## config.mk

```make
export PLATFORM = asap7
export DESIGN_NAME = codec_init_sequencer
export DESIGN_NICKNAME = d
export VERILOG_FILES = /design/src/rtl/codec_cfg_pkg.sv /design/src/rtl/codec_init_sequencer.sv
export SDC_FILE = /design/constraint.sdc
export NUM_CORES = 1
export LEC_CHECK = 0
export BUFFER_PORTS_ARGS = -buffer_cell BUFx2_ASAP7_75t_R
export CORE_ASPECT_RATIO = 0.8
export CORE_MARGIN = 3
export CORE_UTILIZATION = 56
export CORNER = BC
export DETAILED_ROUTE_END_ITERATION = 6
export PLACE_DENSITY = 0.92
export SLEW_MARGIN = 20
export SYNTH_ARGS = -nofsm -noshare
export SYNTH_HDL_FRONTEND = slang
export SYNTH_SLANG_ARGS = --single-unit
```

## constraint.sdc

```tcl
# times in ps, capacitances in fF
create_clock -name MCLK -period 220 [get_ports MCLK]
set_input_delay 55 -clock MCLK [delete_from_list [all_inputs] [get_ports MCLK]]
set_output_delay 55 -clock MCLK [all_outputs]
set_load 1 [all_outputs]
```

## src/rtl/codec_cfg_pkg.sv

```systemverilog
// Shared types and WM8731 power-up configuration data for the codec init sequencer.
package codec_cfg_pkg;

    typedef enum logic [2:0] {
        IDLE  = 3'd0,
        PWRUP = 3'd1,
        LOAD  = 3'd2,
        WAIT  = 3'd3,
        GAP   = 3'd4,
        DONE  = 3'd5,
        FAIL  = 3'd6
    } seq_state_e;

    localparam logic [6:0] WM8731_DEV_ADDR = 7'h1A;

    localparam logic [6:0] WM_R_LLIN   = 7'h00;
    localparam logic [6:0] WM_R_RLIN   = 7'h01;
    localparam logic [6:0] WM_R_LHP    = 7'h02;
    localparam logic [6:0] WM_R_RHP    = 7'h03;
    localparam logic [6:0] WM_R_APATH  = 7'h04;
    localparam logic [6:0] WM_R_DPATH  = 7'h05;
    localparam logic [6:0] WM_R_PWR    = 7'h06;
    localparam logic [6:0] WM_R_IFACE  = 7'h07;
    localparam logic [6:0] WM_R_SRATE  = 7'h08;
    localparam logic [6:0] WM_R_ACTIVE = 7'h09;
    localparam logic [6:0] WM_R_RESET  = 7'h0F;

    function automatic logic [15:0] reg_word(input logic [6:0] addr7, input logic [8:0] data9);
        return {addr7, data9};
    endfunction

    localparam int WM8731_NUM_DEFAULT = 11;

    // Reset first, then line-in/headphone levels, paths, power, I2S format, rate, activate.
    localparam logic [15:0] WM8731_INIT_TABLE [WM8731_NUM_DEFAULT] = '{
        reg_word(WM_R_RESET,  9'h000),
        reg_word(WM_R_LLIN,   9'h017),
        reg_word(WM_R_RLIN,   9'h017),
        reg_word(WM_R_LHP,    9'h097),
        reg_word(WM_R_RHP,    9'h097),
        reg_word(WM_R_APATH,  9'h000),
        reg_word(WM_R_DPATH,  9'h000),
        reg_word(WM_R_PWR,    9'h000),
        reg_word(WM_R_IFACE,  9'h051),
        reg_word(WM_R_SRATE,  9'h000),
        reg_word(WM_R_ACTIVE, 9'h001)
    };

endpackage

```

## src/rtl/codec_init_sequencer.sv

```systemverilog
// Power-up register-write sequencer: walks an external table and drives an I2C
// byte-write master with power-up delay, inter-write gap, NACK/timeout retry and error report.
module codec_init_sequencer
    import codec_cfg_pkg::*;
#(
    parameter int         NUM_REGS    = 11,
    parameter int         WORD_W      = 16,
    parameter logic [6:0] DEV_ADDR    = WM8731_DEV_ADDR,
    parameter int         POWERUP_DLY = 256,
    parameter int         INTER_DLY   = 64,
    parameter int         MAX_RETRY   = 3,
    parameter int         TIMEOUT     = 4096,
    parameter bit         AUTO_START  = 1'b1,
    parameter int         IDX_W       = (NUM_REGS > 1) ? $clog2(NUM_REGS) : 1
) (
    input  logic              MCLK,
    input  logic              RESET,
    input  logic              START,
    output logic [IDX_W-1:0]  TBL_IDX,
    input  logic [WORD_W-1:0] TBL_DATA,
    output logic              XFER_REQ,
    output logic [6:0]        XFER_DEV,
    output logic [WORD_W-1:0] XFER_DATA,
    input  logic              XFER_DONE,
    input  logic              XFER_NACK,
    output logic              BUSY,
    output logic              END,
    output logic              ERROR,
    output logic [IDX_W-1:0]  ERR_IDX
);

    // One counter serves PWRUP, GAP and WAIT; it only ever counts to (limit - 1).
    localparam int DLY_MAX_A = (POWERUP_DLY > INTER_DLY) ? POWERUP_DLY : INTER_DLY;
    localparam int DLY_MAX   = (DLY_MAX_A > TIMEOUT) ? DLY_MAX_A : TIMEOUT;
    localparam int CNT_W     = (DLY_MAX > 1) ? $clog2(DLY_MAX) : 1;
    localparam int RETRY_W   = (MAX_RETRY > 0) ? $clog2(MAX_RETRY + 1) : 1;

    localparam logic [CNT_W-1:0]   PWR_LAST  = CNT_W'(POWERUP_DLY - 1);
    localparam logic [CNT_W-1:0]   GAP_LAST  = CNT_W'(INTER_DLY - 1);
    localparam logic [CNT_W-1:0]   TMO_LAST  = CNT_W'(TIMEOUT - 1);
    localparam logic [IDX_W-1:0]   IDX_LAST  = IDX_W'(NUM_REGS - 1);
    localparam logic [RETRY_W-1:0] RETRY_LIM = RETRY_W'(MAX_RETRY);

    localparam seq_state_e FIRST_STATE = (POWERUP_DLY > 0) ? PWRUP : LOAD;
    localparam seq_state_e NEXT_ATTEMPT = (INTER_DLY > 0) ? GAP : LOAD;

    seq_state_e         state_q, state_d;
    logic [IDX_W-1:0]   idx_q, idx_d;
    logic [RETRY_W-1:0] retry_q, retry_d;
    logic [CNT_W-1:0]   cnt_q, cnt_d;
    logic               req_q, req_d;
    logic [WORD_W-1:0]  data_q, data_d;
    logic               busy_q, busy_d;
    logic               end_q, end_d;
    logic               err_q, err_d;
    logic [IDX_W-1:0]   err_idx_q, err_idx_d;
    logic               ran_q, ran_d;
    logic               auto_q, auto_d;
    logic               tmo_hit_s;

    // Next-state and output-register logic.
    always_comb begin
        state_d   = state_q;
        idx_d     = idx_q;
        retry_d   = retry_q;
        cnt_d     = cnt_q;
        req_d     = req_q;
        data_d    = data_q;
        busy_d    = busy_q;
        end_d     = end_q;
        err_d     = err_q;
        err_idx_d = err_idx_q;
        ran_d     = ran_q;
        auto_d    = auto_q;
        tmo_hit_s = 1'b0;

        case (state_q)
            IDLE: begin
                // Auto start fires only on the very first idle cycle after reset.
                auto_d = 1'b1;
                if ((AUTO_START && !auto_q) || START) begin
                    busy_d    = 1'b1;
                    end_d     = 1'b0;
                    err_d     = 1'b0;
                    err_idx_d = '0;
                    idx_d     = '0;
                    retry_d   = '0;
                    cnt_d     = '0;
                    state_d   = ran_q ? LOAD : FIRST_STATE;
                end else begin
                    state_d = IDLE;
                end
            end

            PWRUP: begin
                if (cnt_q == PWR_LAST) begin
                    cnt_d   = '0;
                    state_d = LOAD;
                end else begin
                    cnt_d = cnt_q + CNT_W'(1);
                end
            end

            LOAD: begin
                data_d  = TBL_DATA;
                req_d   = 1'b1;
                cnt_d   = '0;
                state_d = WAIT;
            end

            WAIT: begin
                tmo_hit_s = (TIMEOUT > 0) && (cnt_q == TMO_LAST);
                if (XFER_DONE && !XFER_NACK) begin
                    req_d   = 1'b0;
                    retry_d = '0;
                    cnt_d   = '0;
                    if (idx_q == IDX_LAST) begin
                        state_d = DONE;
                    end else begin
                        idx_d   = idx_q + IDX_W'(1);
                        state_d = NEXT_ATTEMPT;
                    end
                end else if (XFER_DONE || tmo_hit_s) begin
                    req_d = 1'b0;
                    cnt_d = '0;
                    if (retry_q < RETRY_LIM) begin
                        retry_d = retry_q + RETRY_W'(1);
                        state_d = NEXT_ATTEMPT;
                    end else begin
                        err_idx_d = idx_q;
                        state_d   = FAIL;
                    end
                end else if (TIMEOUT > 0) begin
                    cnt_d = cnt_q + CNT_W'(1);
                end else begin
                    cnt_d = cnt_q;
                end
            end

            GAP: begin
                if (cnt_q == GAP_LAST) begin
                    cnt_d   = '0;
                    state_d = LOAD;
                end else begin
                    cnt_d = cnt_q + CNT_W'(1);
                end
            end

            DONE: begin
                end_d   = 1'b1;
                busy_d  = 1'b0;
                ran_d   = 1'b1;
                state_d = IDLE;
            end

            FAIL: begin
                err_d   = 1'b1;
                busy_d  = 1'b0;
                ran_d   = 1'b1;
                state_d = IDLE;
            end

            default: begin
                state_d = IDLE;
            end
        endcase
    end

    // State and output registers; reset drops the request immediately.
    always_ff @(posedge MCLK or posedge RESET) begin
        if (RESET) begin
            state_q   <= IDLE;
            idx_q     <= '0;
            retry_q   <= '0;
            cnt_q     <= '0;
            req_q     <= 1'b0;
            data_q    <= '0;
            busy_q    <= 1'b0;
            end_q     <= 1'b0;
            err_q     <= 1'b0;
            err_idx_q <= '0;
            ran_q     <= 1'b0;
            auto_q    <= 1'b0;
        end else begin
            state_q   <= state_d;
            idx_q     <= idx_d;
            retry_q   <= retry_d;
            cnt_q     <= cnt_d;
            req_q     <= req_d;
            data_q    <= data_d;
            busy_q    <= busy_d;
            end_q     <= end_d;
            err_q     <= err_d;
            err_idx_q <= err_idx_d;
            ran_q     <= ran_d;
            auto_q    <= auto_d;
        end
    end

    assign TBL_IDX   = idx_q;
    assign XFER_REQ  = req_q;
    assign XFER_DEV  = DEV_ADDR;
    assign XFER_DATA = data_q;
    assign BUSY      = busy_q;
    assign END       = end_q;
    assign ERROR     = err_q;
    assign ERR_IDX   = err_idx_q;

endmodule

```

## asap7_excerpts/config.mk

```make
# Some lines of asap7/config.mk
# A value set with ?= is a default, which the design's own settings replace.
export DONT_USE_CELLS          = *x1p*_ASAP7* *xp*_ASAP7*
export DONT_USE_CELLS          += SDF* ICG*
export PLACE_DENSITY ?= 0.60
export MIN_ROUTING_LAYER       ?= M2
export MIN_CLK_ROUTING_LAYER   ?= M4
export MAX_ROUTING_LAYER       ?= M7
```

## asap7_excerpts/tech.lef

```lef
# Some lines of asap7/lef/asap7_tech_1x_201209.lef
LAYER M2
  TYPE ROUTING ;
  DIRECTION HORIZONTAL ;
  WIDTH 0.018 ;
  PITCH 0.045 0.036 ;
END M2
LAYER M3
  TYPE ROUTING ;
  DIRECTION VERTICAL ;
  PITCH 0.036 ;
  WIDTH 0.018 ;
END M3
LAYER M4
  TYPE ROUTING ;
  DIRECTION HORIZONTAL ;
  PITCH 0.048 ;
  WIDTH 0.024 ;
END M4
LAYER M5
  TYPE ROUTING ;
  DIRECTION VERTICAL ;
  PITCH 0.048 ;
  WIDTH 0.024 ;
END M5
LAYER M6
  TYPE ROUTING ;
  DIRECTION HORIZONTAL ;
  PITCH 0.064 ;
  WIDTH 0.032 ;
END M6
LAYER M7
  TYPE ROUTING ;
  DIRECTION VERTICAL ;
  PITCH 0.064 ;
  WIDTH 0.032 ;
  TYPE ROUTING ;
  DIRECTION VERTICAL ;
END M7
# Some lines of asap7/lef/asap7sc7p5t_28_R_1x_220121a.lef
SITE asap7sc7p5t
  CLASS CORE ;
  SIZE 0.054 BY 0.270 ;
END asap7sc7p5t
```

## asap7_excerpts/setRC.tcl

```tcl
# Some lines of asap7/setRC.tcl
# kohm/um and fF/um, for estimates until the routed wires are extracted.
set_layer_rc -layer M2 -resistance 4.62311E-02 -capacitance 1.84542E-01
set_layer_rc -layer M3 -resistance 3.63251E-02 -capacitance 1.53955E-01
set_layer_rc -layer M4 -resistance 2.03083E-02 -capacitance 1.89434E-01
set_layer_rc -layer M5 -resistance 1.93005E-02 -capacitance 1.71593E-01
set_layer_rc -layer M6 -resistance 1.18619E-02 -capacitance 1.76146E-01
set_layer_rc -layer M7 -resistance 1.25311E-02 -capacitance 1.47030E-01
set_wire_rc -signal -resistance 3.23151E-02 -capacitance 1.73323E-01
set_wire_rc -clock -resistance 5.13971E-02 -capacitance 1.44549E-01
```

## asap7_excerpts/cells.lib

```liberty
/* Excerpt of the cell library that the flow read, with its values unchanged. Cells: for some kinds
   of gate, the type with the most total area after synthesis (run 1). It also covers part of the
   worst setup path after synthesis (run 1). Some of that path's arcs have their delay table, with
   only the index points near the path's slews and loads. Of an arc's conditions, only those that
   set its delay on the path are kept. Further tables are examples, with their first few index
   points only. All files have the units and conditions of the first. Other cells, attributes and
   tables are omitted. */
/* asap7/lib/NLDM/asap7sc7p5t_AO_RVT_FF_nldm_211120.lib.gz */
library (asap7sc7p5t_AO_RVT_FF_nldm_211120) {
  delay_model : table_lookup;
  capacitive_load_unit (1,ff);
  leakage_power_unit : "1pW";
  time_unit : "1ps";
  voltage_unit : "1V";
  nom_temperature : 0;
  nom_voltage : 0.77;
  operating_conditions (PVT_0P77V_0C) {
    process : 1;
    temperature : 0;
    voltage : 0.77;
  }
  lu_table_template (delay_template_7x7_x1) {
    variable_1 : input_net_transition;
    variable_2 : total_output_net_capacitance;
  }
  cell (AO32x1_ASAP7_75t_R) {
    area : 0.11664;
    leakage_power () {
      value : 81.0493;
    }
    pin (Y) {
      direction : output;
      function : "(A1 * A2 * A3) + (B1 * B2)";
      max_capacitance : 46.08;
      timing () {
        related_pin : "A3";
        timing_sense : positive_unate;
        timing_type : combinational;
        when : "(A1 * A2 * B1 * !B2)";
        cell_fall (delay_template_7x7_x1) {
          index_1 ("10, 20, 40");
          index_2 ("0.72, 1.44");
          values ( \
            "22.9858, 25.4616", \
            "25.3954, 27.8719", \
            "29.5732, 32.0633" \
          );
        }
      }
    }
    pin (A1) {
      direction : input;
      capacitance : 0.555933;
    }
    pin (A2) {
      direction : input;
      capacitance : 0.469737;
    }
    pin (A3) {
      direction : input;
      capacitance : 0.517448;
    }
    pin (B1) {
      direction : input;
      capacitance : 0.485909;
    }
    pin (B2) {
      direction : input;
      capacitance : 0.443089;
    }
  }
}
/* asap7/lib/NLDM/asap7sc7p5t_INVBUF_RVT_FF_nldm_220122.lib.gz */
library (asap7sc7p5t_INVBUF_RVT_FF_nldm_211120) {
  lu_table_template (delay_template_7x7_x1) {
    variable_1 : input_net_transition;
    variable_2 : total_output_net_capacitance;
  }
  cell (BUFx6f_ASAP7_75t_R) {
    area : 0.1458;
    pin (Y) {
      direction : output;
      function : "A";
      max_capacitance : 184.32;
      timing () {
        related_pin : "A";
        timing_sense : positive_unate;
        timing_type : combinational;
        cell_fall (delay_template_7x7_x1) {
          index_1 ("5, 10, 20");
          index_2 ("5.76, 11.52, 23.04");
          values ( \
            "13.293, 16.0337, 20.8956", \
            "14.9841, 17.745, 22.5971", \
            "18.0847, 20.795, 25.6444" \
          );
        }
      }
    }
    pin (A) {
      direction : input;
      capacitance : 1.33316;
    }
  }
  cell (INVx1_ASAP7_75t_R) {
    area : 0.04374;
    leakage_power () {
      value : 32.6162;
    }
    pin (Y) {
      direction : output;
      function : "!A";
      max_capacitance : 46.08;
    }
    pin (A) {
      direction : input;
      capacitance : 0.683716;
    }
  }
}
/* asap7/lib/NLDM/asap7sc7p5t_OA_RVT_FF_nldm_211120.lib.gz */
library (asap7sc7p5t_OA_RVT_FF_nldm_211120) {
  power_lut_template (power_template_7x7_x1) {
    variable_1 : input_transition_time;
    variable_2 : total_output_net_capacitance;
  }
  cell (OA21x2_ASAP7_75t_R) {
    area : 0.10206;
    leakage_power () {
      value : 118.393;
    }
    pin (Y) {
      direction : output;
      function : "(A1 * B) + (A2 * B)";
      max_capacitance : 92.16;
      internal_power () {
        related_pin : "B";
        when : "(!A1 * A2)";
        rise_power (power_template_7x7_x1) {
          index_1 ("5, 10");
          index_2 ("1.44, 2.88, 5.76");
          values ( \
            "0.2211, 0.231332, 0.242734", \
            "0.215092, 0.224645, 0.236653" \
          );
        }
      }
    }
    pin (A1) {
      direction : input;
      capacitance : 0.618357;
    }
    pin (A2) {
      direction : input;
      capacitance : 0.64849;
    }
    pin (B) {
      direction : input;
      capacitance : 0.636321;
    }
  }
}
/* asap7/lib/NLDM/asap7sc7p5t_SIMPLE_RVT_FF_nldm_211120.lib.gz */
library (asap7sc7p5t_SIMPLE_RVT_FF_nldm_250407) {
  lu_table_template (delay_template_7x7) {
    variable_1 : input_net_transition;
    variable_2 : total_output_net_capacitance;
  }
  cell (NAND2x1_ASAP7_75t_R) {
    area : 0.08748;
    cell_leakage_power : 73.0228;
    leakage_power () {
      value : 73.0228;
    }
    pin (Y) {
      direction : output;
      function : "(!A) + (!B)";
      max_capacitance : 46.08;
    }
    pin (A) {
      direction : input;
      capacitance : 1.07898;
    }
    pin (B) {
      direction : input;
      capacitance : 1.08055;
    }
  }
  cell (OR3x2_ASAP7_75t_R) {
    area : 0.10206;
    pin (Y) {
      direction : output;
      function : "(A) + (B) + (C)";
      max_capacitance : 92.16;
      timing () {
        related_pin : "B";
        timing_sense : positive_unate;
        timing_type : combinational;
        cell_fall (delay_template_7x7) {
          index_1 ("20, 40");
          index_2 ("2.88, 5.76");
          values ( \
            "30.1221, 34.8466", \
            "34.3458, 39.1263" \
          );
        }
      }
    }
    pin (A) {
      direction : input;
      capacitance : 0.654571;
    }
    pin (B) {
      direction : input;
      capacitance : 0.613134;
    }
    pin (C) {
      direction : input;
      capacitance : 0.643408;
    }
  }
}
/* asap7/lib/NLDM/asap7sc7p5t_SEQ_RVT_FF_nldm_220123.lib */
library (asap7sc7p5t_SEQ_RVT_FF_nldm_220123) {
  lu_table_template (delay_template_7x7) {
    variable_1 : input_net_transition;
    variable_2 : total_output_net_capacitance;
  }
  power_lut_template (passive_power_template_7x1) {
    variable_1 : input_transition_time;
  }
  cell (DFFASRHQNx1_ASAP7_75t_R) {
    area : 0.37908;
    leakage_power () {
      value : 190.671;
    }
    pin (QN) {
      direction : output;
      function : "IQN";
      max_capacitance : 46.08;
      timing () {
        related_pin : "CLK";
        timing_sense : non_unate;
        timing_type : rising_edge;
        cell_fall (delay_template_7x7) {
          index_1 ("5, 10");
          index_2 ("2.88, 5.76");
          values ( \
            "46.7566, 56.3899", \
            "48.2945, 57.9249" \
          );
        }
      }
    }
    pin (CLK) {
      direction : input;
      capacitance : 0.503152;
      internal_power () {
        when : "(!D * !RESETN * !SETN * !QN)";
        rise_power (passive_power_template_7x1) {
          index_1 ("5, 10");
          values ( \
            "0.3345, 0.32966" \
          );
        }
      }
    }
    pin (D) {
      direction : input;
      capacitance : 0.623429;
    }
    pin (RESETN) {
      direction : input;
      capacitance : 0.802909;
    }
    pin (SETN) {
      direction : input;
      capacitance : 1.16446;
    }
    ff (IQN,IQNN) {
      clear : "!SETN";
      clocked_on : "CLK";
      next_state : "!D";
      preset : "!RESETN";
    }
  }
}
```

# Use of the excerpt's cells after synthesis (run 1)

Cells by type:

| cell type        | count | area (µm²) |
|---|---|---|
| DFFASRHQNx1      | 47    | 17.817 |
| OA21x2           | 29    | 2.960 |
| INVx1            | 48    | 2.100 |
| NAND2x1          | 23    | 2.012 |
| AO32x1           | 14    | 1.633 |
| BUFx6f           | 2     | 0.292 |
| OR3x2            | 2     | 0.204 |
| other types (27) | 111   | 11.766 |
| all cells        | 276   | 38.783 |

# Worst setup path after synthesis (run 1), arc by arc

Ideal clock, no wire load.

Kind: reg-to-reg
Launch clock arrival: 0.0 ps

Arcs:

| cell type   | pins      | edge in and out | slew at the input (ps) | output load (fF) | cell delay (ps) |
|---|---|---|---|---|---|
| DFFASRHQNx1 | CLK to QN | rise to fall    | 0.0                    | 4.31             | 50.0 |
| OR5x1       | D to Y    | fall to fall    | 33.6                   | 2.82             | 43.6 |
| OR3x2       | B to Y    | fall to fall    | 22.6                   | 3.72             | 32.0 |
| OA21x2      | A2 to Y   | fall to fall    | 16.4                   | 1.33             | 20.0 |
| BUFx6f      | A to Y    | fall to fall    | 8.4                    | 6.31             | 14.7 |
| AO21x2      | B to Y    | fall to fall    | 8.8                    | 4.43             | 23.7 |
| AO32x1      | A3 to Y   | fall to fall    | 15.5                   | 0.62             | 24.0 |

Data arrival time: 208.1 ps
Required time: 214.3 ps
Slack: 6.1 ps

==> results.md, run 1 <==
- The cell area after technology mapping is 38.8 um^2.
- In this run, distinct cell masters in the synthesized netlist total 34.
- The total number of placement rows is 26.
- The worst setup path is captured at a flop.
- Leaving out fill and tap cells, the most frequent cells in the layout are BUFx2_ASAP7_75t_R (53), TIEHIx1_ASAP7_75t_R (50), INVx1_ASAP7_75t_R (48).
- The synthesis-to-layout area growth is 20.1%.
- The signal on the critical path passes through OR5x1 > OR3x2 > OA21x2 > AO21x2 > AO32x1.
- The number of detailed-routing iterations run before antenna repair is 4.
- The setup TNS is 0 ps.
- In the finished design, the share of the clock period the worst path needs comes to 0.974.
- The number of clock sinks is 47.
- After detailed routing, the average wire length per cell comes to 2.01 um.
- The kind of start point of the critical path is a flop.
- The most common cell after layout, fill and taps aside is BUFx2_ASAP7_75t_R.
- In the routed layout, each cell is associated on average with a via count of 6.66.
- 56 I/O pins were placed.
- The clock tree from TritonCTS is done.
- Each instance of the synthesized netlist takes up on average 0.141 um^2.
- In this run the worst path has a maximum fanout of 9.
- Summing internal, switching and leakage power gives 0.000383 W.
- Derived from the worst setup path, the maximum achievable clock frequency is 4670 MHz.
- Buffers placed on the I/O ports in this run total 48.
- The compound-gate portion of the synthesized area is 0.240.
- The floorplan die area is 206 um^2.
- The routed design uses 376 um of M3 wire.
- The worst-margin pin slew is 123 ps.
- Entering global routing, the biggest net connects 48 pins.
- The post-CTS setup-driven buffer insertion count is 0.
- For this run, the total global-route usage over all layers was measured as 0.0516.
- The number of nets in the final layout is 400.
- The number of max-slew violations in the final report was 0.
- For this run, the number of Yosys warnings is 1.
- The routability congestion estimate from global placement is 0.504.
- The DRC violations left is 0.
- The run finished with clean final reports.
- The routed layout has 2877 vias.
- Of the total synthesized cell area, the portion taken by full adders, half adders and majority gates is 0.00338.
- The headroom to the max-slew limit is 0.615.
- The initial utilization of the core area, before any placement, comes to 0.598.
- Counting the buffers created by CTS gives 5.
- The finished layout cell area is 46.6 um^2.
- The number of buffer and inverter instances along the worst setup path is 0.
- In this run the horizontal extent of the chip is 15.3 um.
- The maximum buffer depth of the clock tree is 2.
- The worst-case vdd ir drop is 3.02 mV.
- The HPWL after detailed placement is 690 um.
- The fraction of the core area covered by cells at the end of the flow is 0.719.
- The area of the core is 64.8 um^2.
- The global-route wire length before repair is 1380 um.
- For this block, the initial DRC count from the detailed router was 61.
- Setup repair after global routing left no endpoint under its margin.
- The post-CTS clock slew at the launch and capture registers of the worst setup and hold paths is 33 ps.
- The hold-fix buffer count after cts is 0.
- After detailed routing, the M4 layer carries 137 um of wire.
- The number of instances in the synthesized netlist is 276.
- Clock latency on the worst-skew pair, taken at its later pin, is 42 ps.
- The count of endpoints failing hold in the final timing report came to 0.
- The arrival time of the worst setup path is 254 ps.
- The kind of path behind the tightest hold check is input pin to flop.
- The routed design could run at a clock period as short as 214 ps.
- The number of maximum-capacitance violations is 0.
- For the worst setup path, the data required time is 260 ps.
- The tree is rooted in a BUFx2_ASAP7_75t_R.
- The repair_antennas step left the layout with diodes totalling 0.
- The largest family of logic cells by synthesized area is compound AO/OA/AOI/OAI gates.
- The share of synthesized area occupied by flip-flops and latches is 0.459.
- The number of global-route vias before repair is 2614.
- The final layout contains routed wiring with a total length of 869 um.
- Dividing total power by cell area gives a power density of 8220 nW/um^2.
- The slowest stage of the critical path is the DFFASRHQNx1_ASAP7_75t_R cell.
- The start-to-end type of the worst setup path is flop to flop.
- The static power due to leakage is 25.7 nW.
- The wire length on M2 is 332 um.
- Summing all placed instances gives a cell area of 45.9 um^2.
- Of the total synthesized cell area, the portion taken by AND, OR, NAND and NOR gates is 0.185.
- Of the cells placed in the final design, the portion with a size suffix greater than 1 is 0.347.
- The count of nets left with antenna violations once routing finished came out at 0.
- The count of H-tree levels built during CTS is 2.
- The xor and xnor fraction of the mapped netlist area is 0.0207.
- Summed over all layers, the global routing overflow is 0.
- The cell family with the largest share of critical-path delay is compound AO/OA/AOI/OAI gates.
- For this run, the slowest stage of the critical path takes 48 ps.
- The final clock skew is 4.21 ps.
- The die is 13.4 um tall.
- The count of instances resized after the clock tree is built is 0.
- The setup violation total in the final timing report is 0.
- The flip-flop and latch count after synthesis is 47.
[cell type report]
class	instances	area, um^2
Tie cell	54	2.36
Clock inverter	2	0.175
Clock buffer	6	0.539
Sequential cell	47	17.8
Timing Repair Buffer	61	4.69
Tap cell	52	1.52
Inverter	48	2.10
Fill cell	327	18.2
Multi-Input combinational cell	162	17.4
[kinds of logic (layout without fill, tap and decap cells)]
| group | count (synthesis) | count (layout) |
|---|---|---|
| buf+inv | 65 | 117 |
| fa+ha+maj | 1 | 1 |
| simple gates | 73 | 73 |
| other cells | 2 | 54 |
| flops | 47 | 47 |
| compound gates | 83 | 83 |
| xor+xnor | 5 | 5 |
[flip-flops by register name (all words and copies together) (netlist names)]
signal and cells:
ERROR 1, XFER_DATA 16, XFER_REQ 1, ERR_IDX 4
auto_q 1, END 1, cnt_q 12, ran_q 1
retry_q 2, state_q 3, TBL_IDX 4, BUSY 1
[stage by stage]
step / cells / setup slack (ps) / hold slack (ps)
detailed placement: 424 / 12.4 / 38.4
CTS: 432 / 6.69 / 22.9
floorplan: 328 / 6.14 / 36.8
global placement: 424 / 14.5 / 38.0
finish: 432 / 5.78 / 23.7
global route: 432 / 2.05 / 20.6
[final timing paths]
kind	end	cells past startpoint	start	slack, ps
worst max-delay path	cnt_q[4]$_DFFE_PP0P_	5	cnt_q[2]$_DFFE_PP0P_	6
worst min-delay path	XFER_DATA[9]$_DFFE_PP0P_	2	TBL_DATA[9]	24
worst max register to register	cnt_q[4]$_DFFE_PP0P_	5	cnt_q[2]$_DFFE_PP0P_	6
worst min register to register	ERR_IDX[1]$_DFFE_PP0P_	1	ERR_IDX[1]$_DFFE_PP0P_	40
max in group asynchronous	state_q[1]$_DFFE_PP0P_	3	RESET	148
min in group asynchronous	XFER_DATA[1]$_DFFE_PP0P_	3	RESET	37
[power by group]
group | internal (W) | total, W | switching, W
logic | 0.00000855 | 0.0000290 | 0.0000204
clock network | 0.0000585 | 0.000167 | 0.000109
registers | 0.000186 | 0.000187 | 0.000000595
total | 0.000253 | 0.000383 | 0.000130
[Yosys cell counts (all sizes together)]
library cell / instances / area share
OA22: 1 / 0.0038
OA211: 2 / 0.0060
NOR3: 2 / 0.0083
AND4: 7 / 0.019
TIELO: 1 / 0.0011
TIEHI: 1 / 0.0011
OR2: 4 / 0.0098
AO211: 3 / 0.018
AND2: 6 / 0.014
AO22: 2 / 0.0068
OR4: 6 / 0.018
AND3: 4 / 0.0090
NAND3: 1 / 0.0041
OA21: 29 / 0.076
DFFASRHQN: 47 / 0.46
NOR2: 7 / 0.016
OAI21: 11 / 0.033
MAJ: 1 / 0.0034
AO32: 14 / 0.042
AOI22: 4 / 0.015
XNOR2: 5 / 0.021
AO21: 17 / 0.039
BUF: 17 / 0.036
OR3: 9 / 0.023
NAND2: 23 / 0.052
OR5: 4 / 0.012
INV: 48 / 0.054
[routing by layer]
metal / GRT usage / share of wire / vias to the layer above
M1: - / - / 1090
M5: 0.0107 / 0.025 / 0
M6: 0 / 0 / 0
M7: 0 / 0 / -
M3: 0.0895 / 0.43 / 234
M4: 0.0274 / 0.16 / 26
M2: 0.125 / 0.38 / 1527
(Power assumes the default switching activity.)
==> run 2: changes to the inputs <==
--- a/config.mk
+++ b/config.mk
@@ -6,12 +6,14 @@
 export NUM_CORES = 1
 export LEC_CHECK = 0
 export BUFFER_PORTS_ARGS = -buffer_cell BUFx2_ASAP7_75t_R
+export CAP_MARGIN = 5
 export CORE_ASPECT_RATIO = 0.8
 export CORE_MARGIN = 3
 export CORE_UTILIZATION = 56
 export CORNER = BC
 export DETAILED_ROUTE_END_ITERATION = 6
 export PLACE_DENSITY = 0.92
+export RECOVER_POWER = 100
 export SLEW_MARGIN = 20
 export SYNTH_ARGS = -nofsm -noshare
 export SYNTH_HDL_FRONTEND = slang
==> run 2 against run 1 <==
  * Global-route usage stayed put
  * Sequential share of layout area is 0.11 points higher
  * Die area stayed put
  * Routed wire length is 0.23% higher
  * Non-clock buffer count stayed put
==> results.md, run 2 (synthesized netlist as in run 1, its figures left out) <==
- The clock insertion delay at the later pin of the skew report is 43 ps (about the same).
- The setup TNS is 0 ps (unchanged).
- Leaving out fill and tap cells, the most frequent cells in the layout are BUFx2_ASAP7_75t_R (58), TIEHIx1_ASAP7_75t_R (50), INVx1_ASAP7_75t_R (48).
- The hold-fix buffer count after cts came to 0 (unchanged).
- M2 is the most crowded layer.
- The setup violation total in the final timing report came to 0 (unchanged).
- The number of nets in the final layout was 400 (unchanged).
- The floorplan die area is 206 um^2 (unchanged).
- The routability congestion estimate from global placement is 0.504 (unchanged).
- The worst-margin pin slew is 166 ps (+42.4 ps).
- The number of buffer and inverter instances along the worst setup path is 0 (unchanged).
- The average via count per standard cell came to 6.66 (unchanged).
- The total power density per cell area is 8230 nW/um^2 (about the same).
- The worst register-to-register path ends at cnt_q[4]$_DFFE_PP0P_.
- The number of flip-flops in the largest register came to 16 (unchanged).
- TritonCTS built the clock tree.
- The start-to-end type of the worst setup path is flop to flop.
- The start point of the worst hold path is TBL_DATA[14].
- The worst hold path endpoint is XFER_DATA[14]$_DFFE_PP0P_.
- The fraction of the core area covered by cells at the end of the flow is 0.717 (-0.00202).
- The total via count in the routed design is 2877 (unchanged).
- The maximum buffer depth of the clock tree is 2 (unchanged).
- The starting density of the core came to 0.598 (unchanged).
- The post-CTS clock slew at the launch and capture registers of the worst setup and hold paths is 33 ps (about the same).
- The count of H-tree levels built during CTS came to 2 (unchanged).
- The highest net fanout along the worst path is 9 (unchanged).
- The overall die width is 15.3 um (unchanged).
- The flow ran to the end, and the final reports show no timing, DRC or antenna violations.
- Setup repair after global routing left no endpoint under its margin.
- The final worst hold slack was 23.7 ps (+0.0172 ps).
- The arrival time of the worst setup path is 256 ps (+2 ps).
- The cell family with the largest share of critical-path delay is compound AO/OA/AOI/OAI gates.
- The M2 usage is 0.125 (unchanged).
- The synthesis-to-layout area growth is 19.8%.
- The number of maximum-capacitance violations is 0 (unchanged).
- The worst setup path is captured at a flop.
- The hold-critical path depth is 2 (unchanged).
- The static power due to leakage came to 25.3 nW (-1.4%).
- The global-route usage over all layers came to 0.0516 (unchanged).
- The required arrival time at the worst endpoint was 259 ps (about the same).
- The number of global-route vias before repair came to 2614 (unchanged).
- The post-CTS setup-driven buffer insertion count came to 0 (unchanged).
- The headroom to the max-slew limit is 0.482 (-0.132).
- The count of instances resized after the clock tree is built is 0 (unchanged).
- The depth of the most critical reg-to-reg path is 5 (unchanged).
- The count of input and output buffers was 48 (unchanged).
- The pin count of the biggest net entering global routing is 48 (unchanged).
- The number of top-level pins came to 56 (unchanged).
- The area of the core came to 64.8 um^2 (unchanged).
- The cell with the largest stage delay on the worst path is DFFASRHQNx1_ASAP7_75t_R.
- The DRC violations left is 0 (unchanged).
- The final global-route overflow total came to 0 (unchanged).
- The number of CTS-inserted buffers is 5 (unchanged).
- The number of clock sinks is 47 (unchanged).
- The ratio of cells with drive above 1 in the final layout came to 0.347 (unchanged).
- The tree is rooted in a BUFx2_ASAP7_75t_R.
- The average wire length per cell after detail routing is 2.02 um (+0.23%).
- The total number of placement rows is 26 (unchanged).
- The share of the cycle needed by the critical path after routing came to 0.987 (+0.0132).
- The stage delay of the slowest cell on the critical path is 48 ps (about the same).
- The number of nets still failing antenna checks after routing was 0 (unchanged).
- The M4 capacity usage during global routing is 0.0274 (unchanged).
- The number of detailed-routing iterations run before antenna repair is 4 (unchanged).
- The fmax is 4610 MHz (-1.3%).
- The antenna diode count came to 0 (unchanged).
- The HPWL after detailed placement is 690 um (unchanged).
- The number of max-slew violations in the final report is 0 (unchanged).
- The kind of path behind the tightest hold check is input pin to flop.
- The global-route wire length before repair is 1380 um (unchanged).
- The critical path goes through OR5x1 > OR3x2 > OA21x2 > AO21x2 > AO32x1.
- The worst-case vdd ir drop is 3.00 mV (-0.71%).
- The number of DRC violations after detailed-routing iteration 0 came to 63 (+3.3%).
- The register-to-register path setup slack is 3 ps (-3 ps).
- The total wire length after detailed routing was 871 um (+0.23%).
- Leaving out fill and tap cells, the most frequent cell in the layout is BUFx2_ASAP7_75t_R.
- The worst register-to-register path begins at cnt_q[2]$_DFFE_PP0P_.
- The minimum clock period came to 217 ps (+2.91 ps).
- The count of endpoints failing hold in the final timing report is 0 (unchanged).
- The global-route track usage on M3 is 0.0895 (unchanged).
- The final clock skew is 4.65 ps (+0.443 ps).
- The chip height is 13.4 um (unchanged).
- The worst setup path is launched from a flop.
-- run 2: per-layer routing --
| metal | share of wire | vias up | wire length, um |
|---|---|---|---|
| M2 | 0.38 | 1516 | 333 |
| M4 | 0.16 | 26 | 137 |
| M7 | 0 | - | 0 |
| M3 | 0.43 | 245 | 377 |
| M5 | 0.025 | 0 | 22 |
| M6 | 0 | 0 | 0 |
| M1 | - | 1090 | - |
-- run 2: layout make-up --
class,instances,area (um^2)
fill,329,18.4
sequential,47,17.8
multi-input combinational,162,17.4
timing repair buffer,61,4.56
tie,54,2.36
inverter,48,2.10
tap,52,1.52
clock buffer,6,0.539
clock inverter,2,0.175
-- run 2: worst max path at each step --
stage,start,endpoint,slack (ps),cells past startpoint
after global routing,cnt_q[2]$_DFFE_PP0P_,cnt_q[4]$_DFFE_PP0P_,2,5
after global placement,cnt_q[4]$_DFFE_PP0P_,cnt_q[4]$_DFFE_PP0P_,15,5
after CTS,cnt_q[2]$_DFFE_PP0P_,cnt_q[4]$_DFFE_PP0P_,7,5
after floorplan,cnt_q[3]$_DFFE_PP0P_,cnt_q[1]$_DFFE_PP0P_,6,6
after detailed placement,cnt_q[4]$_DFFE_PP0P_,cnt_q[1]$_DFFE_PP0P_,12,5
final,cnt_q[2]$_DFFE_PP0P_,cnt_q[4]$_DFFE_PP0P_,3,5
-- run 2: worst register-to-register path: stages (launching register included) --
cell                     delay, ps
DFFASRHQNx1_ASAP7_75t_R         48
OR5x1_ASAP7_75t_R               44
OR3x2_ASAP7_75t_R               35
OA21x2_ASAP7_75t_R              29
AO21x2_ASAP7_75t_R              30
AO32x1_ASAP7_75t_R              27
-- run 2: metrics by stage --
stage	cell area, um^2	power [W]	cells	worst slack [ps]
finish	46.5	0.000382	432	2.86
global route	46.5	0.000395	432	2.05
CTS	46.6	0.000384	432	6.69
detailed placement	45.9	0.000221	424	12.4
global placement	45.9	0.000221	424	14.5
floorplan	41.1	0.000213	328	6.14
-- run 2: power by group --
group          internal, W  total (W)  leakage [nW]  switching (W)
combinational   0.00000840  0.0000289          20.0      0.0000205
sequential        0.000186   0.000187          4.86    0.000000600
clock            0.0000584   0.000166         0.500       0.000108
==> run 3: changes to the inputs <==
--- a/config.mk
+++ b/config.mk
@@ -12,7 +12,7 @@
 export CORE_UTILIZATION = 56
 export CORNER = BC
 export DETAILED_ROUTE_END_ITERATION = 6
-export PLACE_DENSITY = 0.92
+export PLACE_DENSITY = 0.81
 export RECOVER_POWER = 100
 export SLEW_MARGIN = 20
 export SYNTH_ARGS = -nofsm -noshare
==> run 3 against run 2 <==
  * Largest cell class unchanged
  * Highest routed layer unchanged
  * Critical endpoint is now XFER_DATA[15]$_DFFE_PP0P_
  * Worst setup slack better by 4.9 ps
  * First-iteration DRC count up 21%
  * Utilization up 0.34 points
==> results.md, run 3 (synthesized netlist as in run 1, its figures left out) <==
- The worst-margin pin slew is 164 ps (-1.71 ps).
- The total power density per cell area was 8150 nW/um^2 (-0.93%).
- The average wire length per cell after detail routing was 1.94 um (-3.9%).
- The synthesis-to-layout area growth is 20.4%.
- The number of max-slew violations in the final report is 0 (unchanged).
- The hold-fix buffer count after cts was 0 (unchanged).
- The start-to-end type of the worst setup path is flop to flop.
- Setup repair after global routing left no endpoint under its margin.
- In the layout the commonest cells are BUFx2_ASAP7_75t_R (57), TIEHIx1_ASAP7_75t_R (50), INVx1_ASAP7_75t_R (48).
- The pin count of the biggest net entering global routing is 48 (unchanged).
- The number of DRC violations after detailed-routing iteration 0 was 76 (+21%).
- The depth of the most critical reg-to-reg path was 6 (+1).
- The worst-case vdd ir drop is 2.53 mV (-16%).
- The headroom to the max-slew limit is 0.488 (+0.00536).
- Leaving out fill and tap cells, the most frequent cell in the layout is BUFx2_ASAP7_75t_R.
- The HPWL after detailed placement was 663 um (-3.9%).
- The number of clock sinks is 47 (unchanged).
- The setup violation total in the final timing report is 0 (unchanged).
- The number of flip-flops in the largest register is 16 (unchanged).
- The total number of placement rows is 26 (unchanged).
- The clock insertion delay at the later pin of the skew report is 42 ps (about the same).
- The fmax is 4710 MHz (+2.3%).
- The flow ran to the end, and the final reports show no timing, DRC or antenna violations.
- The global-route wire length before repair is 1300 um (-6.3%).
- The count of H-tree levels built during CTS is 2 (unchanged).
- The count of input and output buffers was 48 (unchanged).
- The floorplan die area is 206 um^2 (unchanged).
- The slack of the critical path is 7.73 ps (+4.87 ps).
- The kind of start point of the critical path is a flop.
- The antenna diode count is 0 (unchanged).
- The routability congestion estimate from global placement is 0.526 (+4.5%).
- The setup slack after placement is 15.9 ps (+3.48 ps).
- The hold-critical path depth is 2 (unchanged).
- The post-CTS setup-driven buffer insertion count is 0 (unchanged).
- The total via count in the routed design came to 2847 (-1.0%).
- The count of endpoints failing hold in the final timing report was 0 (unchanged).
- The average via count per standard cell is 6.56 (-1.5%).
- The total wire length after detailed routing is 841 um (-3.4%).
- The DRC violations left is 0 (unchanged).
- The share of the cycle needed by the critical path after routing is 0.965 (-0.0221).
- The worst hold path endpoint is XFER_DATA[9]$_DFFE_PP0P_.
- The final clock skew is 4.72 ps (+0.0722 ps).
- The minimum clock period is 212 ps (-4.87 ps).
- The static power due to leakage is 25.7 nW (+1.5%).
- The chip height is 13.4 um (unchanged).
- The number of nets still failing antenna checks after routing came to 0 (unchanged).
- The global-route usage over all layers is 0.0488 (-0.00284).
- The number of CTS-inserted buffers is 5 (unchanged).
- The starting density of the core is 0.598 (unchanged).
- The number of detailed-routing iterations run before antenna repair is 4 (unchanged).
- The arrival time of the worst setup path is 241 ps (-15 ps).
- The worst setup path is captured at a flop.
- The number of maximum-capacitance violations is 0 (unchanged).
- The setup TNS was 0 ps (unchanged).
- The required arrival time at the worst endpoint is 249 ps (-10 ps).
- The final global-route overflow total came to 0 (unchanged).
- The count of instances resized after the clock tree is built is 0 (unchanged).
- The worst register-to-register path ends at XFER_DATA[15]$_DFFE_PP0P_.
- The startpoint identified for the worst register-to-register timing path is state_q[0]$_DFFE_PP0P_.
- The worst hold path begins at TBL_DATA[9].
- The root buffer cell chosen for the clock tree is BUFx2_ASAP7_75t_R.
- The clock tree from TritonCTS is done.
- The area of the core came to 64.8 um^2 (unchanged).
- The register-to-register path setup slack came to 8 ps (+5 ps).
- The kind of path behind the tightest hold check is input pin to flop.
- The ratio of cells with drive above 1 in the final layout was 0.346 (-0.00182).
- The post-CTS clock slew at the launch and capture registers of the worst setup and hold paths came to 33 ps (about the same).
- The number of nets in the final layout is 402 (+0.50%).
- The highest net fanout along the worst path came to 33 (+24).
- The number of global-route vias before repair was 2559 (-2.1%).
- The overall die width came to 15.3 um (unchanged).
- The maximum buffer depth of the clock tree was 2 (unchanged).
- The number of top-level pins is 56 (unchanged).
run 3: cell count changes in the layout (fill, tap and decap cells not counted):
cell	before	now
AND4x1_ASAP7_75t_R	5	6
AND4x2_ASAP7_75t_R	2	1
BUFx2_ASAP7_75t_R	58	57
BUFx3_ASAP7_75t_R	8	10
BUFx6f_ASAP7_75t_R	0	1
OR3x1_ASAP7_75t_R	5	6
OR3x2_ASAP7_75t_R	2	1
run 3: metrics by stage:
stage | power (W) | hold WS, ps | instances | util | cell area (um^2)
2_1_floorplan | 0.000213 | 36.8 | 328 | - | 41.1
3_3_place_gp | 0.000221 | 37.8 | 426 | 0.711 | 46.1
3_5_place_dp | 0.000221 | 38.1 | 426 | 0.711 | 46.1
4_1_cts | 0.000383 | 23.2 | 434 | 0.722 | 46.8
5_1_grt | 0.000396 | 20.5 | 434 | 0.720 | 46.7
6_report | 0.000380 | 24.1 | 434 | 0.720 | 46.7
run 3: how the worst max path moves through the flow:
stage,start,to,slack [ps],cells past startpoint
final,state_q[0]$_DFFE_PP0P_,XFER_DATA[15]$_DFFE_PP0P_,8,6
after global routing,cnt_q[3]$_DFFE_PP0P_,cnt_q[4]$_DFFE_PP0P_,3,5
after CTS,cnt_q[3]$_DFFE_PP0P_,cnt_q[4]$_DFFE_PP0P_,13,5
after detailed placement,XFER_DONE,cnt_q[7]$_DFFE_PP0P_,16,6
after global placement,XFER_DONE,cnt_q[2]$_DFFE_PP0P_,18,6
after floorplan,cnt_q[3]$_DFFE_PP0P_,cnt_q[1]$_DFFE_PP0P_,6,6
run 3: critical path, cell delays in order, from the launching register on:
cell,delay (ps)
DFFASRHQNx1_ASAP7_75t_R,60
INVx1_ASAP7_75t_R,18
BUFx2_ASAP7_75t_R,22
OR3x1_ASAP7_75t_R,21
BUFx3_ASAP7_75t_R,34
NAND2x1_ASAP7_75t_R,17
OA21x2_ASAP7_75t_R,18
run 3: routing by layer:
metal / GRT usage / share of wire / up-vias / wire (um)
M1: - / - / 1094 / -
M2: 0.114 / 0.39 / 1529 / 328
M3: 0.0860 / 0.43 / 198 / 360
M4: 0.0253 / 0.15 / 26 / 122
M5: 0.0139 / 0.036 / 0 / 30
M6: 0 / 0 / 0 / 0
M7: 0 / 0 / - / 0
run 3: layout make-up:
class,instances,area (um^2)
clock buffers,6,0.539
multi-input cells,162,17.4
well taps,52,1.52
fillers,343,18.1
flip-flops and latches,47,17.8
tie cells,54,2.36
clock inverters,2,0.175
repair buffers,63,4.81
inverters,48,2.10
run 3: power by group:
group	leakage (nW)	switching [W]	internal, W
Combinational	20.3	0.0000198	0.00000839
Sequential	4.86	0.000000516	0.000186
Clock	0.500	0.000107	0.0000584
